`src/rtl/mic_level_meter.sv`:
```
// Peak-hold volume meter: windowed peak of (mic_in - BASE) mapped to a 0-15 level.
// num/num_valid update on the 2nd posedge after the window-closing sample; no backpressure.
module mic_level_meter #(
  parameter int WINDOW_SAMPLES = 4000,
  parameter int BASE           = 2048,
  parameter int SHIFT          = 7
) (
  input  logic        clk,
  input  logic        rst,
  input  logic        sample_valid,
  input  logic [11:0] mic_in,
  input  logic        freeze,
  output logic [3:0]  num,
  output logic        num_valid,
  output logic [11:0] peak_raw
);

  localparam int CW = (WINDOW_SAMPLES > 2) ? $clog2(WINDOW_SAMPLES) : 1;

  typedef enum logic [1:0] {ACCUM, MAP, UPDATE} state_t;

  state_t          state_q;
  logic [CW-1:0]   win_cnt_q;
  logic [11:0]     run_max_q;
  logic [11:0]     peak_raw_q;
  logic [3:0]      pend_level_q;
  logic [3:0]      num_q;
  logic            num_valid_q;

  logic [11:0]     mag;
  logic [11:0]     run_max_d;
  logic [11:0]     peak_shifted;
  logic [3:0]      lvl;
  logic            win_close;

  always_comb begin
    mag          = (mic_in > 12'(BASE)) ? (mic_in - 12'(BASE)) : 12'd0;
    run_max_d    = (mag > run_max_q) ? mag : run_max_q;
    win_close    = sample_valid && (win_cnt_q == CW'(WINDOW_SAMPLES - 1));
    peak_shifted = peak_raw_q >> SHIFT;
    lvl          = (peak_shifted > 12'd15) ? 4'd15 : peak_shifted[3:0];
  end

  always_ff @(posedge clk) begin
    if (rst) begin
      state_q      <= ACCUM;
      win_cnt_q    <= '0;
      run_max_q    <= '0;
      peak_raw_q   <= '0;
      pend_level_q <= '0;
      num_q        <= '0;
      num_valid_q  <= 1'b0;
    end else begin
      num_valid_q <= 1'b0;

      // Accumulation runs in every state so samples during MAP/UPDATE are kept.
      if (sample_valid) begin
        if (win_close) begin
          peak_raw_q <= run_max_d;
          run_max_q  <= '0;
          win_cnt_q  <= '0;
        end else begin
          run_max_q  <= run_max_d;
          win_cnt_q  <= win_cnt_q + CW'(1);
        end
      end

      case (state_q)
        ACCUM: begin
          if (win_close) state_q <= MAP;
        end
        MAP: begin
          // Rise instantly, otherwise decay one step (num-1 >= lvl since lvl < num).
          pend_level_q <= (lvl >= num_q) ? lvl : (num_q - 4'd1);
          state_q      <= UPDATE;
        end
        UPDATE: begin
          if (!freeze) begin
            num_q       <= pend_level_q;
            num_valid_q <= 1'b1;
          end
          state_q <= ACCUM;
        end
        default: state_q <= ACCUM;
      endcase
    end
  end

  assign num       = num_q;
  assign num_valid = num_valid_q;
  assign peak_raw  = peak_raw_q;

endmodule

```
`config.mk`:
```
export PLATFORM = ihp-sg13g2
export DESIGN_NAME = mic_level_meter
export DESIGN_NICKNAME = d
export VERILOG_FILES = /design/src/rtl/mic_level_meter.sv
export SDC_FILE = /design/constraint.sdc
export NUM_CORES = 1
export LEC_CHECK = 0
export BUFFER_PORTS_ARGS = -buffer_cell sg13g2_buf_2
export CAP_MARGIN = 20
export CORE_MARGIN = 18
export CORE_UTILIZATION = 45
export DETAILED_ROUTE_END_ITERATION = 6
export HOLD_SLACK_MARGIN = 0.1
export PLACE_DENSITY = 0.69
export SLEW_MARGIN = 5
export SYNTH_ARGS = -nofsm -noshare
export SYNTH_HDL_FRONTEND = slang
export SYNTH_SLANG_ARGS = --single-unit
```
`constraint.sdc`:
```
create_clock -name clk -period 2.45 [get_ports clk]
set_clock_uncertainty 0.05 [all_clocks]
set_input_delay 0.49 -clock clk [delete_from_list [all_inputs] [get_ports clk]]
set_output_delay 0.49 -clock clk [all_outputs]
set_load 0.005 [all_outputs]
```
# Word level (Yosys, flattened, before mapping)

Index checks and enable logic that the tools add are counted.

Register bits after elaboration: 47
Word-level logic and storage cells: 34

Add/sub/neg operators: 3
$lt $le $gt $ge: 4
Equal/unequal tests: 4
Multiplexer cells: 9
Bitwise operators: 2
Reduce and logical (&&, ||, !) cells: 5

Operators by type and width:

| kind                                                                            | count |
|---|---|
| 12-bit two-way mux                                                              | 4 |
| 12-bit by 1-bit adder with 12-bit output, second input constant                 | 1 |
| 12-bit == test, second input constant                                           | 1 |
| 12-bit greater-than comparator                                                  | 1 |
| 12-bit greater-than comparator, second input constant                           | 1 |
| 12-bit subtractor, second input constant                                        | 1 |
| 4-bit two-way mux                                                               | 2 |
| 5-bit by 4-bit greater-than comparator with 1-bit output, second input constant | 1 |
| 4-bit greater-or-equal comparator                                               | 1 |
| 2-bit one-hot mux with 2 select lines                                           | 1 |
| 2-bit AND reduction                                                             | 2 |
| 4-bit by 1-bit subtractor with 4-bit output, second input constant              | 1 |
| 2-bit by 1-bit == test with 1-bit output, second input constant                 | 1 |
| 2-bit == test, second input constant                                            | 1 |
| 2-bit zero test                                                                 | 1 |
| 2-bit two-way mux                                                               | 1 |
| 2-bit inequality test, second input constant                                    | 1 |
| 1-bit NOT                                                                       | 2 |
| 2-bit OR reduction                                                              | 1 |
| 1-bit logical AND                                                               | 1 |
| 1-bit two-way mux                                                               | 1 |

# Depth between registers and ports, before layout

Gate-level depths: netlist of the first run.

Depth after elaboration: 5
Gate-level depth with buffers: 10
Depth with buffers taken out: 7

# Least setup slack after synthesis of the first run

Ideal clock, no wire load.

Path kind: input -> register
From: in mic_in[11]
To: reg run_max_q[10]
Arrival: 1.663 ns
Path slack: 0.610 ns
Stages: 9
Cells stage by stage: nand2_2 -> a22oi_1 -> nand3b_1 -> or4_1 -> a221oi_1 -> buf_4 -> buf_8 -> mux2_1 -> a21oi_1

Longest elaborated chain between the ends: 5

RTL lines:

| what                                                                       | line | source |
|---|---|---|
| from (decl)                                                                | 11   | `input logic [11:0] mic_in,` |
| 12-bit subtractor / 12-bit greater-than comparator (equally long branches) | 37   | `mag = (mic_in > 12'(BASE)) ? (mic_in - 12'(BASE)) : 12'd0;` |
| 12-bit two-way mux *                                                       | 37   |  |
| 12-bit greater-than comparator                                             | 38   | `run_max_d = (mag > run_max_q) ? mag : run_max_q;` |
| 12-bit two-way mux *                                                       | 38   |  |
| 12-bit two-way mux *                                                       | 58   | `if (win_close) begin` |
| to (signal assigned)                                                       | 63   | `run_max_q <= run_max_d;` |
| to (decl)                                                                  | 24   | `logic [11:0] run_max_q;` |

Mark *: on every way between the ends. The rest lies on a longest branch, timed or not.
A chain may end at the register's enable or synchronous reset.

# Worst setup path in the final report of the first run

From: in mic_in[11]
To: reg peak_raw_q[1] (netlist: peak_raw[1])

Longest elaborated chain between the ends: 4

RTL lines:

| what                                                                       | line | source |
|---|---|---|
| 12-bit subtractor / 12-bit greater-than comparator (equally long branches) | 37   |  |
| 12-bit two-way mux *                                                       | 37   |  |
| 12-bit greater-than comparator                                             | 38   |  |
| 12-bit two-way mux *                                                       | 38   |  |
| to (signal assigned)                                                       | 59   | `peak_raw_q <= run_max_d;` |
| to (decl)                                                                  | 25   | `logic [11:0] peak_raw_q;` |

Marked as above.

==> out/metrics.yaml, run 1 <==
path_clk_slew_ps: 50
dieArea_um2: 21500
grt_pass1_vias: 2966
hold_class: "reg2reg"
rows: 28
p_leak_nw: 353
core_um2: 11600
min_from: "state_q[1]"
netlist_top_cells_area: "dfrbpq_1 (42%), a21oi_1 (7.4%), mux2_1 (6.9%)"
synthFlopType: "dfrbpq_1"
max_stage_delay_ps: 250
finalHoldWorstSlack_ps: 214
worst-setup-path-type: "in2reg"
fin_crit_sh_pct: 83.9
max_freq_mhz: 486
die_x_um: 146
path_common_cell: "buf_1"
postCtsResizedCells: 0
vias: 2782
drv_fanout: 0
grt_start_max_net_pins: 9
drive_above_1_share_pct: 10.2
cts_inserted_buffers: 9
final_cell_mix: "dfrbpq_1 (47), tiehi (47), a21oi_1 (45)"
netlist_area_um2: 5490
rsz0062_at_grt: "no"
antenna_found_initial: 0
first_iter_violations: 186
reg2reg_depth: 9
reg2reg_slack_ps: 570
final.setup.tns_ps: 0
cts_sinks: 47
tap_cells: 0
drt_first_pass_iters: 4
crit_arrival_ps: 2100
finalCriticalPeriod_ps: 2060
grt_pass1_wl_mm: 17.4
postSynthCellCount: 372
crit_path_top_delay_cell: "or4_1"
hold_end: "state_q[0]"
path_cells: "buf_2 -> buf_1 -> inv_2 -> a21o_1 -> nand3b_1 -> or4_1 -> a221oi_1 -> buf_1 -> buf_1 -> nor3_1 -> nor4_1"
powerDensity_nw_per_um2: 254
layout.nets: 488
yosysTopAreaCell: "dfrbpq_1"
overflow: 0
drv_slew: 0
r2r_end: "peak_raw[1]"
cp-start-kind: "input port"
hold_path_depth: 1
n_antenna_cell: 0
yosys_warnings: 1
ys_types: 33
num_io_pins: 33
avgRoutedWirePerCell_um: 21.7
num-fill-cells: 685
hold_buffers: 0
slew_headroom_pct: 85.7
die_h_um: 146
tightest_slew_ps: 358
dp_hpwl_mm: 8.01
drv_cap: 0
finalHoldViolCount: 0
track_usage_pct: 6.87
route.antenna.remaining_nets: 0
vdd_drop_max_mv: 7.10
gp_routability_congestion: 0.496
netlist.area_leader.share_pct: 41.9
wl_mm: 10.2
clk_latency_ps: 230
required_ps: 2490
setup_viol: 0
postCtsSetupBuffers: 0
h-tree-depth: 3
ys_seq_area_share_pct: 41.9
avgSynthCellArea_um2: 14.8
synthToLayoutAreaGrowth_pct: 14.5
cts-root-buf: "buf_4"
route.detailed.drc: 0
rr_startpoint: "run_max_q[9]"
path_max_fanout: 8
tritoncts: "done"
viasPerCell: 5.91
cp-end-kind: "flop"
initial_utilization_pct: 47.2
io_buffers: 32
ys_seq_elements: 47
status: "completed"
cts_buffer_depth: 2
synth_stat cells, types with 5 or more instances:
cell type   n
xnor2_1     6
nor2b_1     9
o21ai_1    24
mux2_1     21
nand2_1    44
xor2_1      6
nand3b_1    5
nand2b_1   25
nand3_1     6
inv_1      15
dfrbpq_1   47
nor3_1     15
a21oi_1    45
buf_1      14
and2_1      9
nor2_1     28
nor4_1      8
a221oi_1   10
nand4_1    11
critical path, delay by kind of cell:
kind / cells / cell delay [ps]
AND/OR/NAND/NOR: 4 / 620
buffers and inverters: 5 / 710
AO/OA/AOI/OAI: 2 / 280
per-stage QoR:
stage | setup slack (ps) | instances | instance area (µm²) | power (mW) | util (%)
after floorplan | 610 | 418 | 5830 | 1.27 | -
after global placement | 271 | 461 | 6150 | 1.31 | 52.9
after detailed placement | 191 | 461 | 6150 | 1.31 | 52.9
after CTS | 429 | 471 | 6290 | 1.61 | 54.1
after global routing | 227 | 471 | 6290 | 1.67 | 54.1
final | 394 | 471 | 6290 | 1.60 | 54.1
cell families after synthesis:
group                     after synthesis  share of synthesized area, %
AOI/OAI and AO/OA                      84                          15.2
buffers and inverters                  36                          5.09
xor gates and xnor gates               12                          3.17
DFF                                    47                          41.9
muxes                                  21                          6.94
and+or+nand+nor                       171                          27.6
other                                   1                         0.132
area by class of cell:
cell class | count | area [µm²] | area share [%]
multi-input cells | 288 | 2900 | 46.2
flip-flops and latches | 47 | 2300 | 36.6
repair buffers | 63 | 517 | 8.22
tie cells | 47 | 341 | 5.42
clock buffers | 9 | 131 | 2.08
inverters | 16 | 88.9 | 1.41
clock inverters | 1 | 5.44 | 0.0865
worst max path at each step:
stage / startpoint / to / depth (start not counted)
detailed placement: mic_in[11] / peak_raw[0] / 11
global placement: mic_in[11] / peak_raw[0] / 11
CTS: mic_in[11] / peak_raw[0] / 11
floorplan: mic_in[11] / run_max_q[10] / 9
finish: mic_in[11] / peak_raw[1] / 11
global route: mic_in[11] / peak_raw[0] / 11
layer usage:
metal | vias to the layer above | share of wire [%] | track usage [%] | wire length (µm)
Metal1 | 1483 | - | - | -
Metal2 | 1223 | 52 | 17.2 | 5340
Metal3 | 74 | 44 | 10.8 | 4470
Metal4 | 2 | 3.8 | 0.324 | 383
Metal5 | - | 0.029 | 0 | 3
flip-flops by register name, indices dropped and copies added (netlist names):
signal	flops
num_valid	1
win_cnt_q	12
peak_raw	12
run_max_q	12
state_q	2
pend_level_q	4
num	4
report_power, final:
group          total, mW  switching, mW  internal, mW
clock              0.294          0.158         0.136
combinational      0.224          0.123         0.101
sequential          1.08         0.0196          1.06
Power figures use the tool's default switching activity.
==> run 2, diff against run 1 <==
==> constraint.sdc (replaced) <==
create_clock -name clk -period 1.9 [get_ports clk]
set_clock_uncertainty 0.05 [all_clocks]
set_input_delay 0.38 -clock clk [delete_from_list [all_inputs] [get_ports clk]]
set_output_delay 0.38 -clock clk [all_outputs]
set_load 0.005 [all_outputs]
==> run 2 against run 1 <==
Critical path depth unchanged. Power is 32% higher. Highest routed layer unchanged. Sequential share of layout area decreased by 1.1 points. Design area rose by 3.2%. Largest power group unchanged. Sequential power is 29% higher. Cell count is 3.2% higher. Non-clock buffer count rose by 15. Routed wire length up 2.1%. Critical path type unchanged.
==> out/metrics.yaml, run 2 (synthesized netlist as in run 1, its figures left out) <==
rsz0062_at_grt: "no"
avgRoutedWirePerCell_um: 21.4  # -1.1%
grt_start_max_net_pins: 9  # unchanged
cp-start-kind: "input port"
io_buffers: 32  # unchanged
h-tree-depth: 3  # unchanged
layout.nets: 503  # +3.1%
dp.cells: 476  # +3.3%
drv_cap: 0  # unchanged
finalHoldViolCount: 0  # unchanged
clock_power_share_pct: 18.7  # +0.3 points
max_freq_mhz: 577
fin_crit_sh_pct: 91.2
powerDensity_nw_per_um2: 325  # +28%
gp_routability_congestion: 0.468  # -5.6%
required_ps: 1940  # -550 ps
die_x_um: 146  # unchanged
die_h_um: 146  # unchanged
placed_cell_area_um2: 6350  # +3.2%
cts_buffer_depth: 2  # unchanged
rows: 28  # unchanged
pre_cts_slack_ps: -49.0  # -240 ps
drv_fanout: 0  # unchanged
crit_arrival_ps: 1770  # -330 ps
antenna_found_initial: 0  # unchanged
grt_pass1_vias: 3029  # +2.1%
postCtsResizedCells: 0  # unchanged
cp-end-kind: "flop"
utilization_pct: 55.8  # +1.7 points
tightest_slew_ps: 272  # -86.1 ps
power_frac_seq_pct: 66.0  # -1.6 points
tritoncts: "done"
n_antenna_cell: 0  # unchanged
worst-setup-path-type: "in2reg"
postCtsSetupBuffers: 0  # unchanged
track_usage_pct: 7.00  # +0.14 points
route.antenna.remaining_nets: 0  # unchanged
slew_headroom_pct: 89.1  # +3.4 points
clk_latency_ps: 230  # about the same
dieArea_um2: 21500  # unchanged
rr_startpoint: "run_max_q[9]"
vias: 2881  # +3.6%
hold_class: "reg2reg"
cts_inserted_buffers: 9  # unchanged
num_io_pins: 33  # unchanged
path_clk_slew_ps: 50  # about the same
status: "completed"
drive_above_1_share_pct: 12.1  # +1.9 points
path_max_fanout: 8  # unchanged
cts_sinks: 47  # unchanged
core_um2: 11600  # unchanged
design_area_um2: 6490  # +3.2%
drv_slew: 0  # unchanged
synthToLayoutAreaGrowth_pct: 18.1
min_from: "state_q[1]"
p_sw_uw: 408  # +36%
setup_viol: 0  # unchanged
initial_utilization_pct: 47.2  # unchanged
vdd_drop_max_mv: 3.28  # -54%
num-fill-cells: 698  # +1.9%
p_comb_share_pct: 15.3  # +1.3 points
drt_first_pass_iters: 4  # unchanged
p_leak_nw: 339  # -4.1%
swShare_pct: 19.3  # +0.57 points
viasPerCell: 5.93  # +0.36%
cts-root-buf: "buf_4"
finalCriticalPeriod_ps: 1730
first_iter_violations: 186  # unchanged
tap_cells: 0  # unchanged
route.detailed.drc: 0  # unchanged
overflow: 0  # unchanged
final_cell_mix: "dfrbpq_1 (47), tiehi (47), a21oi_1 (45)"
grt_pass1_wl_mm: 17.7  # +1.4%
final_cell_count_no_fill: 486  # +3.2%
dp_hpwl_mm: 8.16  # +1.9%
wl_mm: 10.4  # +2.1%
hold_buffers: 0  # unchanged
crit_start: "mic_in[11]"
worst_slack_ps: 168  # -226 ps
p_int_mw: 1.70  # +31%
## run 2: changes by cell type in the layout (fill, tap and decap cells not counted), sizes merged
| cell | change |
|---|---|
| buf | +15 |
## run 2: worst paths after layout
check        slack (ps)           to  depth (start not counted)
min reg2reg         220   state_q[0]                          1
max                 170  peak_raw[0]                         11
max reg2reg         210  peak_raw[0]                          9
min                 220   state_q[0]                          1
## run 2: layout make-up
| cell class | count | area [µm²] | share of cell area, % |
|---|---|---|---|
| clock inverter | 1 | 5.44 | 0.0839 |
| sequential | 47 | 2300 | 35.5 |
| clock buffer | 9 | 131 | 2.01 |
| tie | 47 | 341 | 5.26 |
| multi-input combinational | 288 | 2900 | 44.8 |
| inverter | 16 | 88.9 | 1.37 |
| timing repair buffer | 78 | 717 | 11.0 |
## run 2: power groups by stage
stage               combinational (mW)  clock (mW)  sequential, mW
floorplan                        0.234           0            1.40
global placement                 0.311           0            1.41
global route                     0.355       0.443            1.40
detailed placement               0.316           0            1.41
CTS                              0.318       0.410            1.39
finish                           0.323       0.394            1.39
## run 2: routing by layer
metal | global-route usage [%] | wire, µm | up-vias
Metal4 | 0 | 311 | 2
Metal3 | 11.1 | 4720 | 63
Metal2 | 17.7 | 5360 | 1296
Metal5 | 0 | 24 | -
Metal1 | - | - | 1520
## run 2: per-stage QoR
stage / hold slack (ps) / power [mW] / TNS [ps]
2_1_floorplan: 190 / 1.64 / 0
3_3_place_gp: 195 / 1.72 / 0
3_5_place_dp: 201 / 1.73 / -239
4_1_cts: 215 / 2.12 / 0
5_1_grt: 238 / 2.19 / 0
6_report: 215 / 2.11 / 0
## run 2: worst max-delay path: stages
cell and delay, ps:
buf_2 110, buf_8 100, inv_2 50, nor3_1 150, a221oi_1 130, or4_1 200, a221oi_1 200, buf_4 190
buf_2 110, nor3_1 40, nor4_1 110
==> run 3, diff against run 2 <==
--- a/config.mk
+++ b/config.mk
@@ -5,13 +5,14 @@
 export SDC_FILE = /design/constraint.sdc
 export NUM_CORES = 1
 export LEC_CHECK = 0
+export ABC_AREA = 1
 export BUFFER_PORTS_ARGS = -buffer_cell sg13g2_buf_2
 export CAP_MARGIN = 20
 export CORE_MARGIN = 18
 export CORE_UTILIZATION = 45
 export DETAILED_ROUTE_END_ITERATION = 6
 export HOLD_SLACK_MARGIN = 0.1
-export PLACE_DENSITY = 0.69
+export PLACE_DENSITY = 0.7
 export SLEW_MARGIN = 5
 export SYNTH_ARGS = -nofsm -noshare
 export SYNTH_HDL_FRONTEND = slang
==> run 3 against run 2 <==
Worst hold slack barely moved. Via count is 19% lower. Area after synthesis fell by 13%. Core utilization is 2.5 points lower. Critical path depth increased by 2. Setup slack improved by 61 ps. Clock power shrank 3%. Fmax is 3.7% higher. Cell count is 8.8% lower. Clock-buffer cell count stayed put. Critical endpoint is now peak_raw[4].
==> out/metrics.yaml, run 3 <==
yosys_warnings: 1  # unchanged
powerDensity_nw_per_um2: 371  # +14%
required_ps: 1950  # about the same
tap_cells: 0  # unchanged
route.antenna.remaining_nets: 0  # unchanged
avgRoutedWirePerCell_um: 18.6  # -13%
finalCriticalPeriod_ps: 1670  # -61.1 ps
netlist.area_leader.share_pct: 48.1  # +6.2 points
num_io_pins: 33  # unchanged
grt_start_max_net_pins: 9  # unchanged
p_leak_nw: 325  # -4.2%
cp-start-kind: "input port"
grt_pass1_vias: 2406  # -21%
wl_mm: 8.24  # -21%
tightest_slew_ps: 209  # -63.4 ps
min_from: "state_q[0]"
finalHoldViolCount: 0  # unchanged
final_common_cell: "nand2_1"
gp_routability_congestion: 0.472  # +0.98%
core_um2: 10500  # -9.9%
crit_start: "mic_in[11]"
synth.most_common_cell: "nand2_1"
dieArea_um2: 19400  # -9.8%
route.detailed.drc: 0  # unchanged
num-fill-cells: 622  # -11%
worst-setup-path-type: "in2reg"
cts_sinks: 47  # unchanged
ys_types: 27  # -18%
cts_buffer_depth: 2  # unchanged
io_buffers: 32  # unchanged
hold_buffers: 0  # unchanged
track_usage_pct: 6.13  # -0.87 points
status: "completed"
initial_utilization_pct: 45.6  # -1.6 points
seq_area_um2: 2300  # unchanged
n_antenna_cell: 0  # unchanged
antenna_found_initial: 0  # unchanged
first_iter_violations: 125  # -33%
h-tree-depth: 3  # unchanged
avgSynthCellArea_um2: 13.9  # -6.1%
postCtsSetupBuffers: 0  # unchanged
synth_commonest_cells: "nand2_1 (68), dfrbpq_1 (47), a21oi_1 (39)"
die_h_um: 139  # -5.0%
utilization_pct: 53.3  # -2.5 points
dp_hpwl_mm: 6.74  # -17%
fin_crit_sh_pct: 87.9  # -3.2 points
die_x_um: 139  # -5.0%
max_freq_mhz: 598  # +3.7%
cts_inserted_buffers: 9  # unchanged
drive_above_1_share_pct: 11.3  # -0.85 points
path_max_fanout: 8  # unchanged
rr_startpoint: "run_max_q[8]"
setup_viol: 0  # unchanged
postCtsResizedCells: 0  # unchanged
clk_latency_ps: 230  # about the same
drv_fanout: 0  # unchanged
tritoncts: "done"
drv_cap: 0  # unchanged
final.setup.tns_ps: 0  # unchanged
netlist_area_um2: 4780  # -13%
grt_pass1_wl_mm: 13.6  # -23%
multiInputGateArea_um2: 2140  # -26%
overflow: 0  # unchanged
ys_seq_elements: 47  # unchanged
final_cell_mix: "nand2_1 (68), dfrbpq_1 (47), tiehi (47)"
slew_headroom_pct: 91.7  # +2.5 points
path_clk_slew_ps: 50  # about the same
cts-root-buf: "buf_4"
cp-end-kind: "flop"
vdd_drop_max_mv: 5.42  # +65%
drt_first_pass_iters: 4  # unchanged
synthFlopType: "dfrbpq_1"
viasPerCell: 5.30  # -11%
vias: 2346  # -19%
ys_seq_area_share_pct: 48.1  # +6.2 points
yosysTopAreaCell: "dfrbpq_1"
drv_slew: 0  # unchanged
synthToLayoutAreaGrowth_pct: 16.7
postSynthCellCount: 345  # -7.3%
routed-wl-metal3_mm: 3.44  # -27%
crit_arrival_ps: 1720  # -50 ps
rows: 27  # -3.6%
hold_class: "reg2reg"
wl_metal4_um: 93  # -70%
metal2_length_mm: 4.71  # -12%
layout.nets: 460  # -8.5%
netlist_top_cells_area: "dfrbpq_1 (48%), nand2_1 (10%), a21oi_1 (7.4%)"
rsz0062_at_grt: "no"
-- run 3: final timing paths --
| kind | slack [ps] | end | cells past startpoint |
|---|---|---|---|
| worst min register to register | 210 | state_q[0] | 1 |
| worst max-delay path | 230 | peak_raw[4] | 13 |
| worst max register to register | 350 | peak_raw[4] | 11 |
| worst min-delay path | 210 | state_q[0] | 1 |
-- run 3: cell type report --
cell class | count | share of cell area (%)
flip-flops and latches | 47 | 41.2
repair buffers | 55 | 8.38
clock inverters | 1 | 0.0975
multi-input cells | 248 | 38.3
inverters | 36 | 3.51
clock buffers | 9 | 2.34
tie cells | 47 | 6.11
-- run 3: logic make-up (layout without fill, tap and decap cells) --
logic type	count (synthesis)	after routing	share of synthesized area (%)
compound gates	72	72	13.9
xor+xnor	4	4	1.21
buf+inv	49	101	6.98
flops	47	47	48.1
other cells	1	47	0.152
simple gates	172	172	29.6
-- run 3: worst max-delay path: stages --
cell,delay (ps)
buf_2,90
buf_1,100
a21oi_2,70
nor3_2,110
nand3_1,140
nor3_2,100
nand2_2,60
nor2_2,60
nand3b_1,140
buf_1,170
nand3_1,90
nand2_1,110
a21oi_1,90
-- run 3: metrics by stage --
| stage | setup WS [ps] | cells | total power, mW | area, µm² | hold slack (ps) |
|---|---|---|---|---|---|
| after floorplan | 356 | 391 | 1.64 | 5120 | 189 |
| after global placement | 65.3 | 433 | 1.70 | 5450 | 203 |
| after detailed placement | 4.44 | 433 | 1.71 | 5450 | 206 |
| after CTS | 250 | 443 | 2.09 | 5580 | 220 |
| after global routing | 35.2 | 443 | 2.17 | 5580 | 243 |
| final | 229 | 443 | 2.07 | 5580 | 215 |
-- run 3: power by group --
| group | switching, mW | total [mW] | internal, mW |
|---|---|---|---|
| Sequential | 0.0145 | 1.39 | 1.38 |
| Clock | 0.207 | 0.383 | 0.176 |
| Combinational | 0.191 | 0.295 | 0.104 |
| Total | 0.413 | 2.07 | 1.66 |
-- run 3: metal layers --
layer	vias to the layer above	track usage (%)	share of wire [%]
Metal4	0	0	1.1
Metal1	1327	-	-
Metal5	-	0	0
Metal2	993	16.2	57
Metal3	26	9.19	42
